### config.mk
export PLATFORM = ihp-sg13g2
export DESIGN_NAME = dmem_arbiter
export DESIGN_NICKNAME = d
export VERILOG_FILES = /design/src/rtl/dmem_arbiter.sv
export SDC_FILE = /design/constraint.sdc
export NUM_CORES = 1
export LEC_CHECK = 0
export BUFFER_PORTS_ARGS = -buffer_cell sg13g2_buf_2
export CORE_ASPECT_RATIO = 1.75
export CORE_UTILIZATION = 30
export CTS_BUF_LIST = sg13g2_buf_4 sg13g2_buf_8
export CTS_CLUSTER_SIZE = 5
export DETAILED_ROUTE_END_ITERATION = 10
export GPL_ROUTABILITY_DRIVEN = 0
export SYNTH_ARGS = -nofsm -noshare
export SYNTH_HDL_FRONTEND = slang
export SYNTH_SLANG_ARGS = --single-unit
### constraint.sdc
create_clock -name clk -period 2.4 [get_ports clk]
set_input_delay 0.24 -clock clk [delete_from_list [all_inputs] [get_ports clk]]
set_output_delay 0.24 -clock clk [all_outputs]
set_load 0.02 [all_outputs]
### src/rtl/dmem_arbiter.sv
// dmem_arbiter: shares one single-port synchronous data memory between the
// core load/store port (0) and the loader/debug port (1). Each access runs
// grant -> one memory command cycle -> optional read-wait, then back to IDLE.
module dmem_arbiter #(
  parameter int unsigned RD_LAT     = 1,
  parameter bit          FIXED_PRIO = 1'b0
) (
  input  logic        clk,
  input  logic        rst,
  input  logic        req0,
  input  logic        we0,
  input  logic [6:0]  addr0,
  input  logic [31:0] wdata0,
  output logic        gnt0,
  output logic        rvalid0,
  output logic [31:0] rdata0,
  input  logic        req1,
  input  logic        we1,
  input  logic [6:0]  addr1,
  input  logic [31:0] wdata1,
  output logic        gnt1,
  output logic        rvalid1,
  output logic [31:0] rdata1,
  output logic        CEN,
  output logic        WEN,
  output logic        OEN,
  output logic [6:0]  A,
  output logic [31:0] Data2Mem,
  input  logic [31:0] ReadDataMem,
  output logic        busy
);

  localparam logic [1:0] S_IDLE   = 2'd0;
  localparam logic [1:0] S_ACCESS = 2'd1;
  localparam logic [1:0] S_WAIT   = 2'd2;

  localparam logic [2:0] LAT = 3'(RD_LAT);

  logic [1:0]  r_state;
  logic        r_last;
  logic        r_we;
  logic        r_port;
  logic [6:0]  r_addr;
  logic [31:0] r_wdata;
  logic [2:0]  r_cnt;
  logic        r_rvalid0;
  logic        r_rvalid1;
  logic [31:0] r_rdata0;
  logic [31:0] r_rdata1;

  logic w_idle;
  logic w_gnt0;
  logic w_gnt1;
  logic w_access;

  // Grant decision: only in IDLE; on a tie port 0 wins under fixed priority,
  // otherwise the port that was not granted last time wins.
  always_comb begin
    w_idle   = (r_state == S_IDLE);
    w_access = (r_state == S_ACCESS);
    w_gnt0   = w_idle && req0 && (!req1 || FIXED_PRIO || r_last);
    w_gnt1   = w_idle && req1 && !w_gnt0;
  end

  // Command register and round-robin pointer, loaded in the grant cycle.
  always_ff @(posedge clk or posedge rst) begin
    if (rst) begin
      r_last  <= 1'b1;
      r_we    <= 1'b0;
      r_port  <= 1'b0;
      r_addr  <= '0;
      r_wdata <= '0;
    end else if (w_gnt0 || w_gnt1) begin
      r_last  <= w_gnt1;
      r_port  <= w_gnt1;
      r_we    <= w_gnt1 ? we1    : we0;
      r_addr  <= w_gnt1 ? addr1  : addr0;
      r_wdata <= w_gnt1 ? wdata1 : wdata0;
    end
  end

  // Access sequencer: IDLE -> ACCESS -> (write: IDLE | read: WAIT) -> IDLE.
  always_ff @(posedge clk or posedge rst) begin
    if (rst) begin
      r_state <= S_IDLE;
      r_cnt   <= '0;
    end else begin
      case (r_state)
        S_IDLE: begin
          if (w_gnt0 || w_gnt1) r_state <= S_ACCESS;
        end
        S_ACCESS: begin
          if (r_we) begin
            r_state <= S_IDLE;
          end else begin
            r_state <= S_WAIT;
            r_cnt   <= LAT;
          end
        end
        S_WAIT: begin
          r_cnt <= r_cnt - 3'd1;
          if (r_cnt == 3'd1) r_state <= S_IDLE;
        end
        default: r_state <= S_IDLE;
      endcase
    end
  end

  // Read return: capture memory data on the last WAIT cycle and pulse the
  // owner's rvalid in the following (IDLE) cycle; the other port holds rdata.
  always_ff @(posedge clk or posedge rst) begin
    if (rst) begin
      r_rvalid0 <= 1'b0;
      r_rvalid1 <= 1'b0;
      r_rdata0  <= '0;
      r_rdata1  <= '0;
    end else begin
      r_rvalid0 <= 1'b0;
      r_rvalid1 <= 1'b0;
      if (r_state == S_WAIT && r_cnt == 3'd1) begin
        if (r_port) begin
          r_rdata1  <= ReadDataMem;
          r_rvalid1 <= 1'b1;
        end else begin
          r_rdata0  <= ReadDataMem;
          r_rvalid0 <= 1'b1;
        end
      end
    end
  end

  // Memory pins are decoded from registered state only, so reset idles them
  // immediately; the strobes are active solely in the ACCESS cycle.
  always_comb begin
    CEN      = !w_access;
    WEN      = !(w_access && r_we);
    OEN      = !(w_access && !r_we);
    A        = r_addr;
    Data2Mem = r_wdata;
    busy     = !w_idle;
    gnt0     = w_gnt0;
    gnt1     = w_gnt1;
    rvalid0  = r_rvalid0;
    rvalid1  = r_rvalid1;
    rdata0   = r_rdata0;
    rdata1   = r_rdata1;
  end

endmodule

Yosys cells after proc, flatten, opt, wreduce, memory -nomap -nowiden
Index checks and enable logic that the tools add are counted.
- add/sub/neg operators: 1
- $mul: 0
- divide/modulo/power cells: 0
- magnitude comparators: 0
- equality and inequality tests: 6
- shift operators: 0
- mux-type cells: 13
- bitwise gates (word level): 1
- reductions and logical operators: 22
- operators by type and width (cell ; number):
    32-bit 2-to-1 mux ; 1
    2-bit AND reduction ; 4
    1-bit logical AND ; 7
    1-bit zero test ; 7
    7-bit 2-to-1 mux ; 1
    2-bit 2-to-1 mux ; 3
    2-bit one-hot mux with 3 select lines ; 1
    3-bit one-hot mux with 2 select lines ; 1
    1-bit 2-to-1 mux ; 5
    2-bit inequality test, second input constant ; 2
    3-bit by 1-bit equality test with 1-bit output, second input constant ; 1
    3-bit 2-to-1 mux ; 1
    3-bit by 1-bit subtractor with 3-bit output, second input constant ; 1
    2-bit by 1-bit equality test with 1-bit output, second input constant ; 1
    2-bit equality test, second input constant ; 1
    2-bit zero test ; 1
    1-bit logical OR ; 2
    2-bit by 1-bit inequality test with 1-bit output, second input constant ; 1
    2-bit nonzero test ; 1
    1-bit inverter ; 1
- flip-flop bits (word level): 113
- latch bits: 0
- RAM bits: 0
- ROM bits: 0
- bits of input ports: 116
- output and inout bits: 111
- logic and storage cells: 54
- memories kept: 0

Longest topological paths before layout
Gate-level depths: netlist of run 1.
- word-level depth: 8
- gate-level depth with buffers: 7
- gate-level depth less buffers: 5

Worst setup path before layout of run 1
No wires, ideal clock.
- kind: reg2reg
- start: register r_state[1]
- end: register r_addr[0] (netlist: A[0])
- library setup time: 0.128 ns
- data arrival time: 0.906 ns
- required time: 2.272 ns
- slack: 1.366 ns
- stages on the path, launching flop included: 7
- path buffers: 2
- period minus slack after synthesis: 1.034 ns
- cells stage by stage: dfrbpq_1 -> nor2_2 -> and3_1 -> buf_2 -> buf_1 -> a22oi_1 -> o21ai_1
- word-level cells in the longest chain between the ends: 6
- elaborated cells on any way between the ends: 8
- those cells by class: 1 x mux; 7 x reduce/logical
- RTL lines (what ; line ; RTL):
    start, declared ; 39 ; logic [1:0] r_state;
    start signal, assigned ; 85 ; r_state <= S_IDLE;
    start signal, assigned ; 90 ; if (w_gnt0 || w_gnt1) r_state <= S_ACCESS;
    start signal, assigned ; 94 ; r_state <= S_IDLE;
    2-bit zero test * ; 59 ; w_idle = (r_state == S_IDLE);
    1-bit logical AND * (2 in a row) ; 61 ; w_gnt0 = w_idle && req0 && (!req1 || FIXED_PRIO || r_last);
    named net gnt0 ; 14 ; output logic gnt0,
    1-bit zero test ; 62 ; w_gnt1 = w_idle && req1 && !w_gnt0;
    1-bit logical AND ; 62 ;
    7-bit 2-to-1 mux / 1-bit logical OR (equally long branches) ; 77, 73 ;
    end signal, assigned ; 77 ; r_addr <= w_gnt1 ? addr1 : addr0;
    end, declared ; 43 ; logic [6:0] r_addr;
Mark *: on every way through the listed nets, which the timed path passes. The rest lies on a longest branch.
A chain may end at the register's enable or synchronous reset.

Final worst setup path of run 1
- start: register r_state[1]
- end: output gnt1
- word-level cells in the longest chain between the ends: 5
- elaborated cells on any way between the ends: 6
- those cells by class: 6 x reduce/logical
- RTL lines (what ; line ; RTL):
    2-bit zero test * ; 59 ;
    1-bit logical AND (2 in a row) ; 61 ;
    1-bit zero test ; 62 ;
    1-bit logical AND * ; 62 ;
    end, declared ; 21 ; output logic gnt1,
Every way passes the cells marked *; elsewhere a longest branch is shown, timed or not.

==> out/metrics.yaml, run 1 <==
outcome: "finished with violations"
failed_checks: "max-fanout violations"
hold_violations: 0
critical_path.cell_chain: "nor2_2 -> nand3_1 -> inv_2 -> buf_1 -> buf_1 -> buf_2"
critPathArrivalTime_ns: 1.48
postCtsSetupBuffers: 0
cp_top_family: "buffers and inverters"
post_synth_inst_count: 385
largest_cells_by_area_after_synthesis: "dfrbpq_1 65%, mux2_1 12%, a22oi_1 5.1%"
core_area_sq_um: 27900
wl_metal2_mm: 11.0
finalSetupViolCount: 0
syn_area_per_cell_sq_um: 22.2
wl_metal3_mm: 10.9
grt_first_pass_wirelength_mm: 33.4
peakVddDrop_mv: 12.0
synth.ff_latch_count: 113
power.static_leakage_nw: 1090
clock_tree.buffer_depth: 3
post-route-util: 0.428
tritoncts_clock_tree: "done"
worstSkewPairLatency_ns: 0.30
clock-sinks: 113
antenna_cells_inserted: 0
wire_per_inst_um: 31.6
antenna_found_initial: 0
top_level_ports: 227
synthDistinctLibCells: 23
residual_drc_count: 0
globalRouteTotalUtil: 0.0725
power_density_nw_per_um2: 749
synth_largest_area_cell: "dfrbpq_1"
worstSetupEndpointType: "output pin"
critPathSlowestCell: "nand3_1"
crit_top_cell: "buf_1"
htreeDepth: 5
fin_tns_setup_ns: 0
dr.pass1.iters: 4
routed-via-count: 3988
finClkSkew_ns: 0.00951
taps: 0
holdBufCountCts: 0
worst_r2r_path_depth: 7
syn_nets: 501
core.rowCount: 58
postCtsResizedCells: 0
cp_slowest_stage_delay_ns: 0.27
cts.clk_slew.worst_paths_ns: 0.02
numPortBuffers: 226
layout.cells.non_filler: 705
rsz0062_at_grt: "false"
hp-class: "in2reg"
die_height_um: 258
netlist_top_cells_count: "113 x dfrbpq_1, 58 x mux2_1, 48 x inv_1"
final_antenna_net_count: 0
postRouteWirelength_mm: 22.3
synth.yosys.seq_area_share: 0.649
clock_tree.root_cell: "buf_8"
initial_utilization: 0.306
flip_flop_cell_with_the_highest_count_after_synthesis: "dfrbpq_1"
maximum_number_of_pins_on_one_net_before_global_route_repair: 17
slew_violations: 0
area_delta_synth_final_pct: 39.9
metal4RoutedLength_um: 457
final.min_clock_period_ns: 1.72
timing.setup.critical_path_class: "reg2out"
crit_buf_inv: 4
post_route_cells_drive_above_1_share: 0.409
place.detailed.hpwl_mm: 18.0
post_synth_instance_area_sq_um: 8530
detailedRoute.firstIterationViolations: 207
synthesis.yosys.warnings: 1
dp.cells: 641
worstPathMaxFanout: 8
maxCapViolations: 0
post_drt_via_cell_ratio: 5.66
minimum_setup_slack_in_the_final_design_ns: 0.683
maxSlewHeadroom: 0.852
worstHoldPathCells: 3
start_kind: "flop"
cp_data_required_time_ns: 2.16
cts_inserted_buffers: 49
gr-total-overflow: 0
depth_of_the_critical_timing_path_with_buffers_and_inverters_included: 6
max_freq_ghz: 0.583
period_share: 0.715
drv_fanout: 1
timing_worst_slew_pin_value_ns: 0.371
yosys.cell_count.top_type: "dfrbpq_1"
die_x_um: 162
number_of_global_route_vias_before_repair: 4392
nNetsFinal: 808
synth_top_area_share: 0.649
pre_cts_worst_setup_slack_ns: 0.840
area_of_the_die_sq_um: 41900
## state kept, by name (all words and copies together), names as in the netlist
name	flops
rvalid0	1
r_port	1
rvalid1	1
rdata0	32
A	7
r_state	2
r_last	1
r_we	1
Data2Mem	32
rdata1	32
r_cnt	3
## stage by stage
stage               power [mW]  hold WS (ns)  cell area (sq um)
floorplan                 5.65         0.300               8530
global placement          6.70         0.287              10700
detailed placement        6.77         0.290              10700
CTS                       8.99        0.0983              11900
global route              9.38        0.0885              11900
finish                    8.94         0.116              11900
## worst reg2reg max path, stage delays in order (launching register included)
cell	delay, ns
dfrbpq_1	0.24
nor2_2	0.14
nand3_1	0.27
inv_2	0.12
buf_1	0.21
buf_1	0.22
a21oi_1	0.11
a22oi_1	0.11
## metal layers
| metal | global-route usage | part of all wire |
|---|---|---|
| Metal2 | 0.174 | 0.49 |
| Metal3 | 0.119 | 0.49 |
| Metal4 | 0.00173 | 0.020 |
| Metal5 | 0 | 0.000090 |
## final timing paths
kind | from | to | slack, ns
min | wdata0[19] | Data2Mem[19] | 0.12
min in group asynchronous | rst | A[0] | 0.46
max reg2reg | r_state[1] | Data2Mem[16] | 0.84
max in group asynchronous | rst | Data2Mem[10] | 1.44
min reg2reg | Data2Mem[29] | Data2Mem[29] | 0.29
max | r_state[1] | gnt1 | 0.68
## placed cells by master (no fill, tap or decap), drive strengths merged
cell and count:
nor2b 1, dfrbpq 113, a21o 1, and3 1, inv 64, nor2 5
nand2b 3, a21oi 29, nor4 1, o21ai 20, buf 327, nand3 3
a22oi 40, nor3 2, nand2 31, mux2 64
## cell families (layout without fill, tap and decap cells)
kind of cell / after synthesis / after routing / share of synthesized area
buffers and inverters: 71 / 391 / 0.0632
flip-flops: 113 / 113 / 0.649
AND/OR/NAND/NOR: 47 / 47 / 0.0461
multiplexers: 64 / 64 / 0.137
AO/OA/AOI/OAI: 90 / 90 / 0.104
## final cells by class
| type | count | area, sq um |
|---|---|---|
| flip-flops and latches | 113 | 5540 |
| multi-input cells | 201 | 2460 |
| clock buffers | 49 | 1160 |
| clock inverters | 15 | 81.6 |
| repair buffers | 278 | 2430 |
| inverters | 49 | 269 |
| fillers | 1645 | 16000 |
## power by group
part,switching (mW),total [mW],internal [mW]
clock network,0.687,2.20,1.51
logic,1.46,2.59,1.13
registers,0.331,4.15,3.82
Note: power is estimated with default switching activity, not from simulation.
==> inputs of run 2 (changes only) <==
ABC_AREA = 1   (was not set)
clock period = 1.6 ns   (was 2.4 ns; I/O delays follow)
==> out/metrics.yaml, run 2 <==
cp_slowest_stage_delay_ns: 0.37  # +0.10 ns
power.static_leakage_nw: 1080  # -1.0%
outcome: "finished with violations"
slew_violations: 0  # unchanged
cts_inserted_buffers: 49  # unchanged
antenna_cells_inserted: 0  # unchanged
antenna_found_initial: 0  # unchanged
switching_share: 0.280  # +0.00220
post_synth_inst_count: 549  # +43%
grt_use_metal3: 0.114  # -0.00507
globalRouteTotalUtil: 0.0706  # -0.00191
cp_top_family: "buffers and inverters"
timing_worst_slew_pin_value_ns: 0.310  # -0.0612 ns
synth_top_area_share: 0.621  # -0.0278
maxSlewHeadroom: 0.877  # +0.0244
synthDistinctLibCells: 17  # -26%
postCtsSetupBuffers: 0  # unchanged
peakVddDrop_mv: 10.5  # -12%
maximum_number_of_pins_on_one_net_before_global_route_repair: 17  # unchanged
hp-class: "in2reg"
core_area_sq_um: 28900  # +3.6%
period_share: 0.941
critPathSlowestCell: "dlygate4sd3_1"
synth.ff_latch_count: 113  # unchanged
clock_tree.buffer_depth: 3  # unchanged
area_of_the_die_sq_um: 43500  # +3.7%
routed-via-count: 4656  # +17%
die_height_um: 263  # +1.9%
cp_data_required_time_ns: 1.78  # -0.38 ns
combinationalPowerShare: 0.275  # -0.015
fin_tns_setup_ns: 0  # unchanged
dr.pass1.iters: 4  # unchanged
final_cell_mix: "229 x buf_2, 165 x nand2_1, 113 x dfrbpq_1, 81 x inv_1, 68 x nand3_1"
cts.clk_slew.worst_paths_ns: 0.02  # about the same
grt_use_metal2: 0.173  # -0.00179
worstPathMaxFanout: 8  # unchanged
netlist_top_cells_count: "165 x nand2_1, 113 x dfrbpq_1, 68 x nand3_1"
initial_utilization: 0.308  # +0.00243
totalPowerFinal_mw: 13.1  # +46%
timing.setup.critical_path_class: "reg2reg"
drv_fanout: 1  # unchanged
tritoncts_clock_tree: "done"
grt.busiest_layer: "Metal2"
final.min_clock_period_ns: 1.51
number_of_global_route_vias_before_repair: 4861  # +11%
clock-sinks: 113  # unchanged
clock_power_share: 0.251  # +0.005
gr-total-overflow: 0  # unchanged
cell_internal_pwr_mw: 9.40  # +46%
clock_tree.root_cell: "buf_8"
worstSetupEndpointType: "flop"
post_synth_instance_area_sq_um: 8910  # +4.5%
wire_per_inst_um: 25.8  # -18%
synthesis.yosys.warnings: 1  # unchanged
die_x_um: 165  # +1.7%
failed_checks: "max-fanout violations"
worstSkewPairLatency_ns: 0.30  # about the same
power_density_nw_per_um2: 1020  # +36%
power.net_switching_mw: 3.65  # +47%
yosys.cell_count.top_type: "nand2_1"
max_freq_ghz: 0.664
crit_buf_inv: 3  # -1
core.rowCount: 59  # +1.7%
maxCapViolations: 0  # unchanged
taps: 0  # unchanged
nNetsFinal: 998  # +24%
p_seq_frac: 0.474  # +0.010
rsz0062_at_grt: "false"
syn_area_per_cell_sq_um: 16.2  # -27%
postCtsResizedCells: 0  # unchanged
start_kind: "flop"
htreeDepth: 5  # unchanged
syn_nets: 665  # +33%
pre_cts_worst_setup_slack_ns: 0.286  # -0.554 ns
minimum_setup_slack_in_the_final_design_ns: 0.0936  # -0.590 ns
synth_largest_area_cell: "dfrbpq_1"
largest_cells_by_area_after_synthesis: "dfrbpq_1 62%, nand2_1 13%, nand3_1 6.9%"
flip_flop_cell_with_the_highest_count_after_synthesis: "dfrbpq_1"
finClkSkew_ns: 0.0154  # +0.00588 ns
finalSetupViolCount: 0  # unchanged
postRouteWirelength_mm: 23.1  # +3.7%
residual_drc_count: 0  # unchanged
hold_violations: 0  # unchanged
top_level_ports: 227  # unchanged
critPathArrivalTime_ns: 1.69  # +0.21 ns
dpl-instance-area_sq_um: 11300  # +5.8%
critical_path.cell_chain: "nor3_2 -> nand2_2 -> inv_2 -> buf_1 -> nand2_1 -> nand3_1 -> dlygate4sd3_1"
detailedRoute.firstIterationViolations: 182  # -12%
post_drt_via_cell_ratio: 5.20  # -8.0%
post-route-util: 0.442  # +0.0143
grt_first_pass_wirelength_mm: 34.0  # +2.0%
place.detailed.hpwl_mm: 18.5  # +2.9%
final_antenna_net_count: 0  # unchanged
synth.yosys.seq_area_share: 0.621  # -0.0278
worst_hold_startpoint: "addr0[5]"
numPortBuffers: 226  # unchanged
cp-startpoint: "r_state[0]"
holdBufCountCts: 0  # unchanged
grtUsagemetal4: 0  # -0.00173
mostFrequentLayoutCell: "buf_2"
post-route-cell-area_sq_um: 12800  # +7.1%
post_route_cells_drive_above_1_share: 0.322  # -0.0867
area_delta_synth_final_pct: 43.4
timing.rr.start: "r_state[0]"
[run 2: cell count changes after synthesis, moves of 14 or more]
| cell | delta |
|---|---|
| a22oi_1 | -40 |
| buf_1 | +14 |
| nand3_1 | +65 |
| inv_1 | +19 |
| a21oi_1 | -27 |
| nand2b_1 | +22 |
| o21ai_1 | +46 |
| mux2_1 | -58 |
| nand2_1 | +136 |
[run 2: area by class of cell]
| type | count | area (sq um) |
|---|---|---|
| repair buffers | 311 | 2850 |
| flip-flops and latches | 113 | 5540 |
| clock inverters | 15 | 81.6 |
| fillers | 1833 | 16100 |
| clock buffers | 49 | 1160 |
| inverters | 68 | 374 |
| multi-input cells | 339 | 2790 |
[run 2: logic make-up after synthesis]
| kind of cell | share of synthesized area |
|---|---|
| DFF | 0.621 |
| and+or+nand+nor | 0.240 |
| AOI/OAI and AO/OA | 0.0706 |
| buffers and inverters | 0.0666 |
| xor gates and xnor gates | 0.00163 |
[run 2: per-stage QoR]
stage	std cells	hold WS [ns]
after floorplan	549	0.275
after global placement	817	0.276
after detailed placement	817	0.280
after CTS	881	0.0391
after global routing	895	0.000681
final	895	0.0561
[run 2: worst reg2reg max path: cells and delay by family (launching register included)]
family / cells / stage delay, ns
buffers and inverters: 3 / 0.65
DFF: 1 / 0.21
and+or+nand+nor: 4 / 0.55
[run 2: per-layer routing]
| metal | part of all wire | routed length, um | vias to the layer above |
|---|---|---|---|
| Metal1 | - | - | 2506 |
| Metal2 | 0.53 | 12300 | 2089 |
| Metal3 | 0.46 | 10500 | 61 |
| Metal4 | 0.014 | 323 | 0 |
| Metal5 | 0 | 0 | - |
[run 2: final timing paths]
kind                                     end  slack, ns  cells past startpoint
max in group asynchronous       Data2Mem[22]       0.92                      4
min in group asynchronous               A[5]       0.26                      3
worst min-delay path                    A[5]       0.06                      3
worst min register to register     rdata0[3]       0.28                      2
worst max register to register          A[0]       0.09                      7
worst max-delay path                    A[0]       0.09                      7
[run 2: power groups by stage]
stage | logic [mW] | registers, mW | clock network [mW]
finish | 3.59 | 6.18 | 3.28
global route | 3.98 | 6.31 | 3.51
CTS | 3.63 | 6.20 | 3.34
detailed placement | 3.62 | 6.21 | 0
global placement | 3.57 | 6.20 | 0
floorplan | 1.25 | 6.84 | 0
==> inputs of run 3 (changes only) <==
REMOVE_ABC_BUFFERS = 1   (was not set)
==> out/metrics.yaml, run 3 (synthesis gave the netlist of run 2 again) <==
cts_inserted_buffers: 49  # unchanged
postRouteWirelength_mm: 22.3  # -3.7%
routed-via-count: 4503  # -3.3%
htreeDepth: 5  # unchanged
place.detailed.hpwl_mm: 17.8  # -3.8%
finClkSkew_ns: 0.00814  # -0.00724 ns
mostFrequentLayoutCell: "buf_2"
layout.cells.non_filler: 884  # -1.2%
critPathArrivalTime_ns: 1.19  # -0.50 ns
antenna_found_initial: 0  # unchanged
wl_metal2_mm: 11.3  # -7.9%
final_cell_mix: "234 x buf_2, 165 x nand2_1, 113 x dfrbpq_1, 82 x inv_1, 68 x nand3_1"
power.static_leakage_nw: 1100  # +1.3%
holdBufCountCts: 0  # unchanged
clock_tree.root_cell: "buf_8"
antenna_cells_inserted: 0  # unchanged
core_area_sq_um: 28900  # unchanged
slew_violations: 0  # unchanged
clock-sinks: 113  # unchanged
rsz0062_at_grt: "false"
worstSetupEndpointType: "output pin"
final.min_clock_period_ns: 1.35  # -0.155 ns
post_route_cells_drive_above_1_share: 0.326  # +0.00400
detailedRoute.firstIterationViolations: 173  # -4.9%
period_share: 0.844  # -0.0972
clock_tree.buffer_depth: 3  # unchanged
taps: 0  # unchanged
worstPathMaxFanout: 8  # unchanged
failed_checks: "max-fanout violations"
wire_per_inst_um: 25.2  # -2.5%
timing.setup.critical_path_class: "reg2out"
core.rowCount: 59  # unchanged
finalSetupViolCount: 0  # unchanged
metal4RoutedLength_um: 257  # -20%
dp.cells: 820  # +0.37%
maxSlewHeadroom: 0.881  # +0.00448
globalRouteTotalUtil: 0.0696  # -0.00100
fin_tns_setup_ns: 0  # unchanged
maximum_number_of_pins_on_one_net_before_global_route_repair: 17  # unchanged
initial_utilization: 0.308  # unchanged
area_of_the_die_sq_um: 43500  # unchanged
max_freq_ghz: 0.740  # +12%
pre_cts_worst_setup_slack_ns: 0.306  # +0.0201 ns
dr.pass1.iters: 4  # unchanged
totalPowerFinal_mw: 13.0  # -0.66%
die_height_um: 263  # unchanged
area_delta_synth_final_pct: 40.7
cp_data_required_time_ns: 1.44  # -0.34 ns
wl_metal3_mm: 10.7  # +1.6%
timing_worst_slew_pin_value_ns: 0.298  # -0.0112 ns
numPortBuffers: 226  # unchanged
nNetsFinal: 987  # -1.1%
final_antenna_net_count: 0  # unchanged
cts.clk_slew.worst_paths_ns: 0.02  # about the same
worstSkewPairLatency_ns: 0.29  # about the same
peakVddDrop_mv: 16.7  # +58%
top_level_ports: 227  # unchanged
hold_violations: 0  # unchanged
maxCapViolations: 0  # unchanged
tritoncts_clock_tree: "done"
fillCellCount: 1833  # unchanged
start_kind: "flop"
post-route-cell-area_sq_um: 12500  # -1.9%
outcome: "finished with violations"
drv_fanout: 1  # unchanged
post_drt_via_cell_ratio: 5.09  # -2.1%
minimum_setup_slack_in_the_final_design_ns: 0.249  # +0.155 ns
dpl-instance-area_sq_um: 11300  # -0.11%
hp-class: "in2reg"
number_of_global_route_vias_before_repair: 4930  # +1.4%
grt_first_pass_wirelength_mm: 33.6  # -1.5%
die_x_um: 165  # unchanged
power_density_nw_per_um2: 1030  # +1.2%
gr-total-overflow: 0  # unchanged
residual_drc_count: 0  # unchanged
## run 3: changes by cell type in the layout (fill, tap and decap cells not counted), sizes merged
cell and change:
buf +3, dlygate4sd3 -14
## run 3: path summary, 6_finish.rpt
path                                      start         end  slack, ns  depth (start not counted)
max in group asynchronous                   rst  rdata1[13]       0.94                          4
worst min register to register       rdata1[18]  rdata1[18]       0.28                          2
worst min-delay path            ReadDataMem[13]  rdata0[13]       0.05                          3
worst max-delay path                     r_last        gnt1       0.25                          6
min in group asynchronous                   rst   rdata1[6]       0.17                          2
worst max register to register       r_state[1]  rdata0[27]       0.34                          7
## run 3: layout make-up
| type | count | area (sq um) | area share |
|---|---|---|---|
| flip-flops and latches | 113 | 5540 | 0.441 |
| multi-input cells | 339 | 2790 | 0.222 |
| repair buffers | 300 | 2620 | 0.209 |
| clock buffers | 49 | 1160 | 0.0921 |
| inverters | 68 | 372 | 0.0296 |
| clock inverters | 15 | 81.6 | 0.00651 |
## run 3: metrics by stage
step | utilization | hold slack, ns
floorplan | - | 0.275
global placement | 0.391 | 0.276
detailed placement | 0.391 | 0.280
CTS | 0.434 | 0.0282
global route | 0.434 | 0.00852
finish | 0.434 | 0.0548
## run 3: what timing repair did
item / 4_1_cts / 5_1_grt
setup buffers: 0 / 0
gates resized for setup: 0 / 2
setup endpoints to repair: 0 / 1
## run 3: per-layer routing
| layer | share of wire | vias up | global-route usage |
|---|---|---|---|
| Metal4 | 0.012 | 0 | 0.000913 |
| Metal1 | - | 2485 | - |
| Metal3 | 0.48 | 42 | 0.116 |
| Metal5 | 0 | - | 0 |
| Metal2 | 0.51 | 1976 | 0.165 |
## run 3: power breakdown
part	switching, mW	total [mW]	internal [mW]
Sequential	0.444	6.17	5.72
Clock	1.02	3.28	2.26
Combinational	2.16	3.52	1.37
## run 3: critical path, cell delays in order, from the launching register on
cell      delay, ns
dfrbpq_1       0.18
nand2_1        0.07
nand2_1        0.05
buf_1          0.16
nand2_2        0.17
inv_2          0.13
buf_2          0.13
